**src/rtl/tx_scheduler_pkg.sv**
```systemverilog
// Shared definitions for the Transmitter scheduler: requester count and FSM encoding.
package tx_scheduler_pkg;

  localparam int NUM_REQ = 2;

  typedef enum logic [2:0] {
    ST_IDLE      = 3'd0,
    ST_READ      = 3'd1,
    ST_CAPTURE   = 3'd2,
    ST_START     = 3'd3,
    ST_WAIT_ACK  = 3'd4,
    ST_WAIT_DONE = 3'd5
  } state_t;

endpackage

```
**src/rtl/tx_scheduler_if.sv**
```systemverilog
// FIFO-side and Transmitter-side signals of the scheduler, bundled for the top level.
interface tx_scheduler_if #(
  parameter int WORD_SIZE   = 4,
  parameter int COUNT_WIDTH = 8
);

  logic [tx_scheduler_pkg::NUM_REQ-1:0]           q_empty;
  logic [tx_scheduler_pkg::NUM_REQ-1:0]           q_full;
  logic [tx_scheduler_pkg::NUM_REQ*WORD_SIZE-1:0] q_data;
  logic [tx_scheduler_pkg::NUM_REQ-1:0]           q_read;
  logic [WORD_SIZE-1:0]                           tx_data;
  logic                                           tx_start;
  logic                                           tx_busy;
  logic [tx_scheduler_pkg::NUM_REQ-1:0]           grant;
  logic                                           error;
  logic [COUNT_WIDTH-1:0]                         sent_count;

  // The scheduler is the master: it pops the FIFOs and drives the Transmitter.
  modport master (
    input  q_empty, q_full, q_data, tx_busy,
    output q_read, tx_data, tx_start, grant, error, sent_count
  );

  modport slave (
    output q_empty, q_full, q_data, tx_busy,
    input  q_read, tx_data, tx_start, grant, error, sent_count
  );

endinterface

```
**src/rtl/tx_scheduler_rr_arbiter.sv**
```systemverilog
// Picks one non-empty requester: a lone full queue wins, otherwise round-robin from rr_ptr.
module tx_scheduler_rr_arbiter
  import tx_scheduler_pkg::*;
(
  input  logic [NUM_REQ-1:0] q_empty,
  input  logic [NUM_REQ-1:0] q_full,
  input  logic               rr_ptr,
  output logic [NUM_REQ-1:0] pick,
  output logic               valid
);

  logic [NUM_REQ-1:0] ready;
  logic [NUM_REQ-1:0] urgent;
  logic               other;

  assign ready  = ~q_empty;
  assign urgent = q_full & ready;
  assign other  = ~rr_ptr;

  // NOTE: pick gets a default before any branch so no path leaves it unassigned (no latch).
  always_comb begin
    pick = '0;
    if ($onehot(urgent)) begin
      pick = urgent;
    end else if (ready[rr_ptr]) begin
      pick[rr_ptr] = 1'b1;
    end else if (ready[other]) begin
      pick[other] = 1'b1;
    end
  end

  assign valid = |pick;

endmodule

```
**src/rtl/tx_scheduler.sv**
```systemverilog
// Shares one Transmitter between two FIFOs: select, pop, capture, start, then track tx_busy.
module tx_scheduler
  import tx_scheduler_pkg::*;
#(
  parameter int WORD_SIZE   = 4,
  parameter int ACK_TIMEOUT = 15,
  parameter int COUNT_WIDTH = 8
) (
  input  logic           clock,
  input  logic           reset,
  tx_scheduler_if.master bus
);

  localparam int               ACK_W    = $clog2(ACK_TIMEOUT + 1);
  localparam logic [ACK_W-1:0] ACK_LAST = ACK_W'(ACK_TIMEOUT - 1);

  state_t                 state_q, state_d;
  logic [NUM_REQ-1:0]     grant_q, grant_d;
  logic [WORD_SIZE-1:0]   tx_data_q, tx_data_d;
  logic [ACK_W-1:0]       ack_q, ack_d;
  logic                   error_q, error_d;
  logic [COUNT_WIDTH-1:0] count_q, count_d;
  logic                   rr_q, rr_d;
  logic [NUM_REQ-1:0]     pick;
  logic                   pick_valid;
  logic [WORD_SIZE-1:0]   word_sel;

  tx_scheduler_rr_arbiter u_arbiter (
    .q_empty (bus.q_empty),
    .q_full  (bus.q_full),
    .rr_ptr  (rr_q),
    .pick    (pick),
    .valid   (pick_valid)
  );

  assign word_sel = grant_q[1] ? bus.q_data[WORD_SIZE +: WORD_SIZE]
                               : bus.q_data[0 +: WORD_SIZE];

  // NOTE: state registers use non-blocking assignment so every flop updates from pre-edge values.
  always_ff @(posedge clock) begin
    if (!reset) begin
      state_q   <= ST_IDLE;
      grant_q   <= '0;
      tx_data_q <= '0;
      ack_q     <= '0;
      error_q   <= 1'b0;
      count_q   <= '0;
      rr_q      <= 1'b0;
    end else begin
      state_q   <= state_d;
      grant_q   <= grant_d;
      tx_data_q <= tx_data_d;
      ack_q     <= ack_d;
      error_q   <= error_d;
      count_q   <= count_d;
      rr_q      <= rr_d;
    end
  end

  always_comb begin
    state_d   = state_q;
    grant_d   = grant_q;
    tx_data_d = tx_data_q;
    ack_d     = ack_q;
    error_d   = error_q;
    count_d   = count_q;
    rr_d      = rr_q;
    unique case (state_q)
      ST_IDLE: begin
        if (!bus.tx_busy && pick_valid) begin
          grant_d = pick;
          state_d = ST_READ;
        end
      end
      ST_READ:    state_d = ST_CAPTURE;
      ST_CAPTURE: begin
        tx_data_d = word_sel;
        state_d   = ST_START;
      end
      ST_START: begin
        ack_d   = '0;
        state_d = ST_WAIT_ACK;
      end
      ST_WAIT_ACK: begin
        // Busy wins over the timeout even on the last allowed cycle.
        if (bus.tx_busy) begin
          state_d = ST_WAIT_DONE;
        end else if (ack_q == ACK_LAST) begin
          error_d = 1'b1;
          rr_d    = grant_q[0];
          grant_d = '0;
          state_d = ST_IDLE;
        end else begin
          ack_d = ack_q + 1'b1;
        end
      end
      ST_WAIT_DONE: begin
        if (!bus.tx_busy) begin
          count_d = count_q + 1'b1;
          rr_d    = grant_q[0];
          grant_d = '0;
          state_d = ST_IDLE;
        end
      end
      default: begin
        grant_d = '0;
        state_d = ST_IDLE;
      end
    endcase
  end

  assign bus.q_read     = (state_q == ST_READ) ? grant_q : '0;
  assign bus.tx_start   = (state_q == ST_START);
  assign bus.tx_data    = tx_data_q;
  assign bus.grant      = grant_q;
  assign bus.error      = error_q;
  assign bus.sent_count = count_q;

endmodule

```
**src/flat_wrapper.sv**
```systemverilog
// flat-port wrapper written by rule: the top's interface ports become plain ports
module tx_scheduler_flat import tx_scheduler_pkg::*;
#(
  parameter int WORD_SIZE   = 4,
  parameter int ACK_TIMEOUT = 15,
  parameter int COUNT_WIDTH = 8
)
  (clock, reset, bus_q_empty, bus_q_full, bus_q_data, bus_tx_busy, bus_q_read, bus_tx_data, bus_tx_start, bus_grant, bus_error, bus_sent_count);
  tx_scheduler_if #(.WORD_SIZE(WORD_SIZE), .COUNT_WIDTH(COUNT_WIDTH)) bus_i ();
  input  logic clock;
  input  logic reset;
  input wire logic [$bits(bus_i.q_empty)-1:0] bus_q_empty;
  input wire logic [$bits(bus_i.q_full)-1:0] bus_q_full;
  input wire logic [$bits(bus_i.q_data)-1:0] bus_q_data;
  input wire logic [$bits(bus_i.tx_busy)-1:0] bus_tx_busy;
  output wire logic [$bits(bus_i.q_read)-1:0] bus_q_read;
  output wire logic [$bits(bus_i.tx_data)-1:0] bus_tx_data;
  output wire logic [$bits(bus_i.tx_start)-1:0] bus_tx_start;
  output wire logic [$bits(bus_i.grant)-1:0] bus_grant;
  output wire logic [$bits(bus_i.error)-1:0] bus_error;
  output wire logic [$bits(bus_i.sent_count)-1:0] bus_sent_count;
  assign bus_i.q_empty = bus_q_empty;
  assign bus_i.q_full = bus_q_full;
  assign bus_i.q_data = bus_q_data;
  assign bus_i.tx_busy = bus_tx_busy;
  assign bus_q_read = bus_i.q_read;
  assign bus_tx_data = bus_i.tx_data;
  assign bus_tx_start = bus_i.tx_start;
  assign bus_grant = bus_i.grant;
  assign bus_error = bus_i.error;
  assign bus_sent_count = bus_i.sent_count;
  tx_scheduler #(.WORD_SIZE(WORD_SIZE), .ACK_TIMEOUT(ACK_TIMEOUT), .COUNT_WIDTH(COUNT_WIDTH)) u_core (.clock(clock), .reset(reset), .bus(bus_i));
endmodule
```
**config.mk**
```make
export PLATFORM = ihp-sg13g2
export DESIGN_NAME = tx_scheduler_flat
export DESIGN_NICKNAME = d
export VERILOG_FILES = /design/src/rtl/tx_scheduler_pkg.sv /design/src/rtl/tx_scheduler_if.sv /design/src/rtl/tx_scheduler_rr_arbiter.sv /design/src/rtl/tx_scheduler.sv /design/src/flat_wrapper.sv
export SDC_FILE = /design/constraint.sdc
export NUM_CORES = 1
export LEC_CHECK = 0
export BUFFER_PORTS_ARGS = -buffer_cell sg13g2_buf_1
export CAP_MARGIN = 40
export CELL_PAD_IN_SITES_DETAIL_PLACEMENT = 0
export CELL_PAD_IN_SITES_GLOBAL_PLACEMENT = 1
export CORE_UTILIZATION = 35
export CTS_CLUSTER_DIAMETER = 30
export DETAILED_ROUTE_END_ITERATION = 6
export PLACE_DENSITY_LB_ADDON = 0.08
export RECOVER_POWER = 100
export SYNTH_ARGS = -nofsm -noshare
export SYNTH_HDL_FRONTEND = slang
export SYNTH_SLANG_ARGS = --single-unit
```
**constraint.sdc**
```tcl
create_clock -name clock -period 1.5 [get_ports clock]
set_input_delay 0.075 -clock clock [delete_from_list [all_inputs] [get_ports clock]]
set_output_delay 0.075 -clock clock [all_outputs]
set_load 0.03 [all_outputs]
```
==> summary.txt, run 1 <==
Clock tree
  – Htree depth: 2
  – CTS Buf Count: 5
  – Clock Pin Slew Worst Setup and Hold Paths: 40 ps
  – Post-CTS sizing: 0
  – Root Buffer: buf_4
  – Hold buffer count at cts: 0
  – Number of setup buffers added after CTS: 0
  – Clock buffer depth: 2
  – CTS tree: done
  – Clock sink count: 23
  – Insertion delay to the later sink of the worst-skew pair: 190 ps

Setup path
  – CP delay by family, top: simple AND/OR/NAND/NOR gates
  – Levels on crit path: 5
  – CP cell instances: nand2b_1 -> buf_1 -> nor4_1 -> nand2_1 -> mux2_1
  – Worst Path Max Fanout: 7
  – Arr. time, crit path: 1260 ps
  – Slowest cell delay on critical path: 250 ps
  – R2r startpoint: u_core.state_q[2]
  – CP required: 1570 ps
  – Buf/Inv on CP: 1
  – Crit. Startpoint: u_core.state_q[2]
  – CP max stage cell: dfrbpq_1
  – Worst setup EP type: flop
  – WS Path Type: reg -> reg
  – R2R depth: 5
  – Critical Path Source Type: flop

Timing
  – Final hold violations: 0
  – Final period util: 0.7899
  – Min cycle time layout: 1185 ps
  – Final Skew: 1.692 ps
  – Worst slew margin: 0.8961
  – Pins over their fanout limit: 0
  – Unrepaired setup endpoints after global routing: false
  – Max Freq: 0.8440 GHz
  – Max-slew violation count: 0
  – Worst Tran Pin Value: 260.5 ps
  – Setup violators final: 0
  – Final TNS setup: 0 ps

Yosys
  – Syn Area/Cell: 15.82 µm²
  – Cell count after synthesis: 153
  – Mapped Area: 2420 µm²
  – Post-synthesis register bit count: 23
  – Seq/Total Area, Yosys: 0.4655
  – Netlist cell types: 28
  – YS warnings: 1

Routing
  – Via density: 5.393
  – Post-route DRC: 0
  – 1st-iter DRT viols: 44
  – WL final: 4389 µm
  – Via count: 1154
  – Post-route ant nets: 0
  – WL/cell: 20.51 µm
  – TritonRoute pass-1 iters: 4

Finish
  – # diodes: 0
  – Final Core Density: 0.4352
  – Fillers: 434
  – Seq. cell area: 1127 µm²
  – Final net count: 230
  – Design Area, Final: 2852 µm²
  – Share of cells above drive strength 1: 0.03271
  – Area added between synthesis and finish: 17.84%
  – Multi-input logic area: 1145 µm²

Power and ir drop
  – Static leakage: 0.2352 µW
  – PwrDens: 448.2 nW/µm²
  – Pwr Total: 1278 µW
  – Worst vdd rail ir drop: 1964 µV

Floorplanning
  – Tapcells: 0
  – Top-level I/O count: 33
  – Std-Cell Core Area: 6554 µm²
  – Chip height: 118.2 µm
  – Die ar.: 13960 µm²
  – Initial Utilization: 0.3693
  – Count of standard-cell rows: 21
  – Chip width: 118.2 µm

GRT
  – Global Route Usage Sum: 0.04528
  – Global route overflow: 0
  – Largest net degree at the start of global routing: 9
  – Vias in the first global route: 1152
  – Initial antenna violation count: 0
  – First-pass GRT wire length: 7012 µm

Min path
  – Min-delay worst type: in -> reg
  – Worst hold path depth: 3
  – HP Start: reset

Run
  – Max cap viols: 0

Place
  – DP HPWL: 3525 µm
  – Port Buffers: 32
  – Post-DP Area: 2791 µm²
  – GP Congestion: 0.4534

Run status
  – Outcome: complete, no violations
-- logic make-up (layout without fill, tap and decap cells) --
| family | Yosys count | in the layout | synth area share |
|---|---|---|---|
| xor gates and xnor gates | 9 | 9 | 0.05397 |
| AOI/OAI and AO/OA | 25 | 25 | 0.09744 |
| buffers and inverters | 15 | 54 | 0.05172 |
| other | 1 | 23 | 0.002999 |
| muxes | 8 | 8 | 0.05997 |
| DFF | 23 | 23 | 0.4655 |
| and+or+nand+nor | 72 | 72 | 0.2684 |
-- through the flow --
| stage | hold slack (ps) | worst slack (ps) | cells |
|---|---|---|---|
| floorplan | 183.9 | 505.5 | 175 |
| global placement | 275.6 | 459.5 | 208 |
| detailed placement | 275.5 | 427.4 | 208 |
| CTS | 158.5 | 343.5 | 214 |
| global route | 165.3 | 204.0 | 214 |
| finish | 162.3 | 315.1 | 214 |
-- cell usage after synthesis (all sizes together) --
| library cell | instances | area share |
|---|---|---|
| nor2 | 18 | 0.054 |
| a21oi | 17 | 0.064 |
| and2 | 10 | 0.037 |
| dfrbpq | 23 | 0.47 |
| or3 | 2 | 0.011 |
| nor2b | 4 | 0.015 |
| inv | 8 | 0.018 |
| nand2b | 6 | 0.025 |
| nor4 | 4 | 0.022 |
| o21ai | 5 | 0.019 |
| xor2 | 3 | 0.018 |
| a22oi | 1 | 0.0045 |
| nor3 | 12 | 0.045 |
| mux2 | 8 | 0.060 |
| buf | 7 | 0.034 |
| nand3 | 6 | 0.022 |
| xnor2 | 6 | 0.036 |
| nand4 | 2 | 0.0090 |
| nand3b | 1 | 0.0052 |
| or2 | 1 | 0.0037 |
| tiehi | 1 | 0.0030 |
| nand2 | 6 | 0.018 |
| a21o | 2 | 0.010 |
-- worst reg2reg max path, stage delays in order (launching register included) --
cell      delay (ps)
dfrbpq_1         250
nand2b_1         190
buf_1            140
nor4_1           240
nand2_1          110
mux2_1           140
-- layer usage --
metal,GRT usage,part of all wire,vias to the layer above,wire length [µm]
Metal4,0.0006835,0.020,0,89
Metal1,-,-,638,-
Metal2,0.1111,0.53,499,2335
Metal5,0,0,-,0
Metal3,0.07401,0.45,17,1964
-- report_power, final --
group          switching [µW]  total, µW  internal (µW)
clock network             129        254            125
logic                    90.0        147           57.3
registers                15.3        877            862
total                     234       1280           1040
-- sequential cells by signal, indices dropped and copies added, names as in the netlist --
register,flops
u_core.rr_q,1
u_core.bus.sent_count,8
u_core.state_q,3
u_core.bus.tx_data,4
u_core.bus.grant,2
u_core.bus.error,1
u_core.ack_q,4
-- layout make-up --
class / instances / area share
Inverter: 8 / 0.01527
Sequential cell: 23 / 0.3950
Timing Repair Buffer: 40 / 0.1024
Multi-Input combinational cell: 114 / 0.4014
Clock buffer: 5 / 0.02545
Tie cell: 23 / 0.05852
Clock inverter: 1 / 0.001908
-- final timing paths --
check	to	slack, ps
max	u_core.bus.sent_count[7]	320
min	u_core.ack_q[3]	160
max reg2reg	u_core.bus.sent_count[7]	320
min reg2reg	u_core.bus.error	280
-- cell usage in the layout, fill, tap and decap left out, drive strengths merged --
master,synthesis,layout
a21o,2,2
or3,2,2
dfrbpq,23,23
mux2,8,8
or2,1,1
inv,8,9
nor4,4,4
nor2,18,18
a22oi,1,1
tiehi,1,23
nor3,12,12
a21oi,17,17
nor2b,4,4
nand2b,6,6
nand3b,1,1
nand4,2,2
and2,10,10
buf,7,45
nand2,6,6
xnor2,6,6
o21ai,5,5
xor2,3,3
nand3,6,6
Power figures use the tool's default switching activity.
==> inputs of run 2 (changes only) <==
--- a/config.mk
+++ b/config.mk
@@ -5,6 +5,7 @@
 export SDC_FILE = /design/constraint.sdc
 export NUM_CORES = 1
 export LEC_CHECK = 0
+export ABC_AREA = 1
 export BUFFER_PORTS_ARGS = -buffer_cell sg13g2_buf_1
 export CAP_MARGIN = 40
 export CELL_PAD_IN_SITES_DETAIL_PLACEMENT = 0
==> constraint.sdc (replaced) <==
create_clock -name clock -period 1.2 [get_ports clock]
set_input_delay 0.06 -clock clock [delete_from_list [all_inputs] [get_ports clock]]
set_output_delay 0.06 -clock clock [all_outputs]
set_load 0.03 [all_outputs]
==> run 2 against run 1 <==
  * Flip-flop and latch count is the same
  * Largest power group unchanged
  * Clock power grew 28%
  * Critical path type unchanged
  * Via count is 0.26% higher
  * Register-to-register slack worse by 150 ps
  * Fmax increased by 14%
  * Worst hold slack got worse by 88 ps
==> summary.txt, run 2 <==
Run status
  – Outcome: complete, no violations

Floorplanning
  – Die ar.: 13750 µm²
  – Std-Cell Core Area: 6477 µm²
  – Top-level I/O count: 33
  – Count of standard-cell rows: 21
  – Initial Utilization: 0.3658
  – Tapcells: 0
  – Chip width: 117.3 µm
  – Chip height: 117.3 µm

Yosys
  – Syn Area/Cell: 13.62 µm²
  – Area fraction of the dominant cell type after synthesis: 0.4755
  – Main synth FF type: dfrbpq_1
  – Most common cell in the netlist: nand2_1
  – Netlist cell types: 23
  – YS warnings: 1
  – Most frequent cells after synthesis: nand2_1, dfrbpq_1, inv_1, nor2_1, a21oi_1
  – Post-synthesis register bit count: 23
  – Mapped Area: 2370 µm²
  – Seq/Total Area, Yosys: 0.4755
  – Dominant cells by area after synthesis: dfrbpq_1, nand2_1, a21oi_1
  – Area leader, netlist: dfrbpq_1
  – Cell count after synthesis: 174

Timing
  – Final hold slack: 74.70 ps
  – Worst slew margin: 0.9214
  – Final period util: 0.8647
  – Min cycle time layout: 1038 ps
  – Worst Tran Pin Value: 197.0 ps
  – Final Skew: 4.755 ps
  – Setup violators final: 0
  – Unrepaired setup endpoints after global routing: false
  – Max-slew violation count: 0
  – Max Freq: 0.9638 GHz
  – Final TNS setup: 0 ps
  – Final setup margin: 162.4 ps
  – Pins over their fanout limit: 0
  – Final hold violations: 0

Routing
  – Via count: 1157
  – WL final: 4210 µm
  – Via density: 4.966
  – Post-route ant nets: 0
  – 1st-iter DRT viols: 57
  – TritonRoute pass-1 iters: 4
  – Post-route DRC: 0
  – WL/cell: 18.07 µm

Power and ir drop
  – Pint: 1481 µW
  – Worst vdd rail ir drop: 8447 µV
  – PwrDens: 710.2 nW/µm²
  – Clk pwr share: 0.163
  – Power share of the combinational group: 0.229
  – Reg power frac: 0.607
  – Switching Fraction: 0.2590
  – Static leakage: 0.2272 µW
  – Psw: 517.7 µW

Clock tree
  – Htree depth: 2
  – Number of setup buffers added after CTS: 0
  – CTS tree: done
  – Post-CTS sizing: 0
  – Hold buffer count at cts: 0
  – Clock sink count: 23
  – CTS Buf Count: 5
  – Clock buffer depth: 2
  – Root Buffer: buf_4
  – Clock Pin Slew Worst Setup and Hold Paths: 50 ps
  – Insertion delay to the later sink of the worst-skew pair: 190 ps

Setup path
  – CP required: 1270 ps
  – Setup crit end: u_core.ack_q[2]
  – Critical R2R Capture: u_core.ack_q[2]
  – Arr. time, crit path: 1110 ps
  – Slowest cell delay on critical path: 270 ps
  – Crit. Startpoint: u_core.state_q[2]
  – Most used cell along the critical path: nand2_2
  – CP max stage cell: dfrbpq_1
  – Worst Path Max Fanout: 8
  – Worst setup EP type: flop
  – R2R depth: 8
  – Register-to-register setup slack: 160 ps
  – CP cell instances: nand2_2 -> nor2_2 -> nand2_1 -> nand2b_2 -> nand2_2 -> inv_2 -> a21oi_1 -> nor2_1
  – WS Path Type: reg -> reg
  – Critical Path Source Type: flop
  – R2r startpoint: u_core.state_q[2]

GRT
  – Vias in the first global route: 1168
  – First-pass GRT wire length: 6854 µm
  – Global route overflow: 0
  – Largest net degree at the start of global routing: 9
  – Global Route Usage Sum: 0.04534
  – Initial antenna violation count: 0

Place
  – Post-Place Setup Slack: 192.2 ps
  – DP HPWL: 3496 µm
  – Post-DP Area: 2747 µm²
  – GP Congestion: 0.4887
  – Port Buffers: 32

Finish
  – # diodes: 0
  – Final net count: 249
  – Final Core Density: 0.4345
  – Commonest non-fill, non-tap cells in the layout: buf_1, nand2_1, inv_1, dfrbpq_1, tiehi
  – Design Area, Final: 2814 µm²
  – Share of cells above drive strength 1: 0.06867
  – Most common cell after layout, fill and taps aside: buf_1
  – Fillers: 449
  – Area added between synthesis and finish: 18.76%
  – Max FFs per register: 8

Min path
  – HP Start: bus_q_data[6]
  – Min-delay worst type: in -> reg

Run
  – Max cap viols: 0
-- run 2: cell types whose count changed in the layout (fill, tap and decap cells not counted), sizes merged, moves of 5 or more --
cell,before,now
nor2b,4,10
nand2,6,31
inv,9,26
and2,10,1
xnor2,6,0
nor2,18,24
mux2,8,0
buf,45,40
-- run 2: per-stage QoR --
stage	cells	total power, µW
global route	233	2130
floorplan	196	1578
detailed placement	227	1694
finish	233	1999
CTS	233	2033
global placement	227	1688
-- run 2: power groups by stage --
stage                     clock network [µW]  logic, µW  registers, µW
after floorplan                            0        321           1260
after global placement                     0        462           1230
after detailed placement                   0        464           1230
after CTS                                352        466           1220
after global routing                     384        523           1220
final                                    326        458           1210
-- run 2: kinds of logic after synthesis --
kind of cell	after synthesis	synth area share
AND/OR/NAND/NOR	93	0.3377
AO/OA/AOI/OAI	28	0.1072
buffers and inverters	29	0.07657
other	1	0.003063
flip-flops	23	0.4755
-- run 2: worst max-delay path: cells and delay by family, from the launching register on --
| kind | cells | cell delay (ps) |
|---|---|---|
| buf+inv | 1 | 60 |
| compound gates | 1 | 60 |
| flops | 1 | 270 |
| simple gates | 6 | 540 |
-- run 2: worst min-delay path by stage --
| stage | slack, ps | endpoint | cells after the start |
|---|---|---|---|
| 2_1_floorplan | 180 | u_core.bus.sent_count[2] | 2 |
| 3_3_place_gp | 270 | u_core.bus.tx_data[1] | 3 |
| 3_5_place_dp | 270 | u_core.bus.tx_data[3] | 3 |
| 4_1_cts | 60 | u_core.bus.tx_data[2] | 3 |
| 5_1_grt | 70 | u_core.bus.tx_data[0] | 3 |
| 6_report | 70 | u_core.bus.tx_data[2] | 3 |
-- run 2: cell type report --
cell class | instances | area (µm²) | share of cell area
sequential | 23 | 1127 | 0.4004
clock buffer | 5 | 72.58 | 0.02579
tie | 23 | 166.9 | 0.05932
inverter | 25 | 145.2 | 0.05158
timing repair buffer | 35 | 254.0 | 0.09026
clock inverter | 1 | 5.443 | 0.001934
multi-input combinational | 121 | 1043 | 0.3707
-- run 2: per-layer routing --
| metal | vias to the layer above | track usage | routed length (µm) |
|---|---|---|---|
| Metal1 | 668 | - | - |
| Metal5 | - | 0 | 0 |
| Metal2 | 485 | 0.1113 | 2327 |
| Metal4 | 0 | 0 | 37 |
| Metal3 | 4 | 0.07458 | 1845 |
==> inputs of run 3 (changes only) <==
--- a/config.mk
+++ b/config.mk
@@ -5,7 +5,6 @@
 export SDC_FILE = /design/constraint.sdc
 export NUM_CORES = 1
 export LEC_CHECK = 0
-export ABC_AREA = 1
 export BUFFER_PORTS_ARGS = -buffer_cell sg13g2_buf_1
 export CAP_MARGIN = 40
 export CELL_PAD_IN_SITES_DETAIL_PLACEMENT = 0
==> run 3 against run 2 <==
  * Design area rose by 2.9%
  * Combinational power fell by 58%
  * Fmax fell by 3.2%
  * Critical path type is now reg -> out
==> summary.txt, run 3 (synthesized netlist as in run 1, its figures left out) <==
GRT
  – GR Util Metal4: 0
  – Largest net degree at the start of global routing: 9
  – Initial antenna violation count: 0
  – Metal3 Track Usage GR: 0.07734
  – Vias in the first global route: 1262
  – First-pass GRT wire length: 7380 µm
  – Metal2 global-route usage: 0.1159
  – Global route overflow: 0
  – Global Route Usage Sum: 0.04712
  – Layer with the highest usage: Metal2

Clock tree
  – Insertion delay to the later sink of the worst-skew pair: 190 ps
  – Clock buffer depth: 2
  – Number of setup buffers added after CTS: 0
  – Post-CTS sizing: 0
  – Root Buffer: buf_4
  – Hold buffer count at cts: 0
  – Clock sink count: 23
  – Htree depth: 2
  – CTS Buf Count: 5
  – CTS tree: done
  – Clock Pin Slew Worst Setup and Hold Paths: 50 ps

Routing
  – Via density: 5.220
  – WL/cell: 20.88 µm
  – WL final: 4552 µm
  – TritonRoute pass-1 iters: 4
  – 1st-iter DRT viols: 48
  – Post-route ant nets: 0
  – Via count: 1138
  – Post-route DRC: 0

Setup path
  – CP max stage cell: dfrbpq_1
  – Crit. Startpoint: u_core.state_q[1]
  – CP cell instances: buf_1 -> nand3b_1 -> buf_1 -> inv_1 -> buf_2
  – Critical R2R Capture: u_core.bus.sent_count[7]
  – Slowest cell delay on critical path: 210 ps
  – Critical Path Source Type: flop
  – CP required: 1140 ps
  – Register-to-register setup slack: 170 ps
  – Arr. time, crit path: 1010 ps
  – Most used cell along the critical path: buf_1
  – WS Path Type: reg -> out
  – R2r startpoint: u_core.state_q[1]
  – R2R depth: 4
  – Setup crit end: bus_tx_start
  – Worst Path Max Fanout: 6
  – Worst setup EP type: primary output

Timing
  – Min cycle time layout: 1072 ps
  – Max-slew violation count: 0
  – Final Skew: 1.984 ps
  – Worst Tran Pin Value: 234.5 ps
  – Final TNS setup: 0 ps
  – Pins over their fanout limit: 0
  – Max Freq: 0.9327 GHz
  – Worst slew margin: 0.9065
  – Final hold violations: 0
  – Final period util: 0.8935
  – Setup violators final: 0
  – Unrepaired setup endpoints after global routing: false

Floorplanning
  – Chip height: 118.2 µm
  – Count of standard-cell rows: 21
  – Die ar.: 13960 µm²
  – Chip width: 118.2 µm
  – Tapcells: 0
  – Initial Utilization: 0.3693
  – Std-Cell Core Area: 6554 µm²
  – Top-level I/O count: 33

Finish
  – Max FFs per register: 8
  – Multi-input logic area: 1156 µm²
  – Area added between synthesis and finish: 19.64%
  – Commonest non-fill, non-tap cells in the layout: buf_1, tiehi, dfrbpq_1
  – Seq. cell area: 1129 µm²
  – Final net count: 234
  – Share of cells above drive strength 1: 0.04587
  – # diodes: 0
  – Fillers: 437
  – Most common cell after layout, fill and taps aside: buf_1

Place
  – DP HPWL: 3665 µm
  – Port Buffers: 32
  – GP Congestion: 0.4528

Run status
  – Outcome: complete, no violations

Power and ir drop
  – Worst vdd rail ir drop: 3164 µV
  – PwrDens: 556.7 nW/µm²
  – Static leakage: 0.2300 µW
  – Pwr Total: 1612 µW

Min path
  – Min-delay worst type: in -> reg

Run
  – Max cap viols: 0
run 3: cell type report:
cell class,count,share of cell area
Tie cell,23,0.05764
Inverter,8,0.01504
Clock buffer,5,0.02506
Multi-Input combinational cell,114,0.3991
Clock inverter,1,0.001880
Sequential cell,23,0.3897
Timing Repair Buffer,44,0.1115
run 3: routing by layer:
layer,wire [µm],up-vias
Metal4,36,0
Metal5,0,-
Metal1,-,641
Metal3,1987,12
Metal2,2527,485
run 3: how the worst min path moves through the flow:
stage,startpoint,to,slack [ps],cells after the start
finish,bus_q_data[2],u_core.bus.tx_data[2],150,4
floorplan,reset,u_core.ack_q[3],170,2
detailed placement,u_core.bus.tx_data[0],u_core.bus.tx_data[0],290,2
global placement,u_core.bus.error,u_core.bus.error,280,2
global route,bus_q_data[6],u_core.bus.tx_data[2],140,4
CTS,bus_q_data[6],u_core.bus.tx_data[2],140,4
run 3: critical path, delay by kind of cell (launching register included):
family / cells / cell delay (ps)
buffers and inverters: 4 / 470
and+or+nand+nor: 1 / 130
DFF: 1 / 210
run 3: report_power, final:
| part | internal (µW) | switching (µW) |
|---|---|---|
| sequential | 1080 | 16.2 |
| combinational | 74.6 | 116 |
| clock | 156 | 171 |
run 3: through the flow:
step,util,worst slack (ps),std cells,hold WS [ps],cell area [µm²]
after floorplan,-,205.5,175,168.9,2580
after global placement,0.4302,226.6,212,275.0,2820
after detailed placement,0.4302,212.8,212,287.8,2820
after CTS,0.4421,41.23,218,144.5,2898
after global routing,0.4419,9.351,218,136.1,2896
final,0.4419,127.8,218,150.5,2896
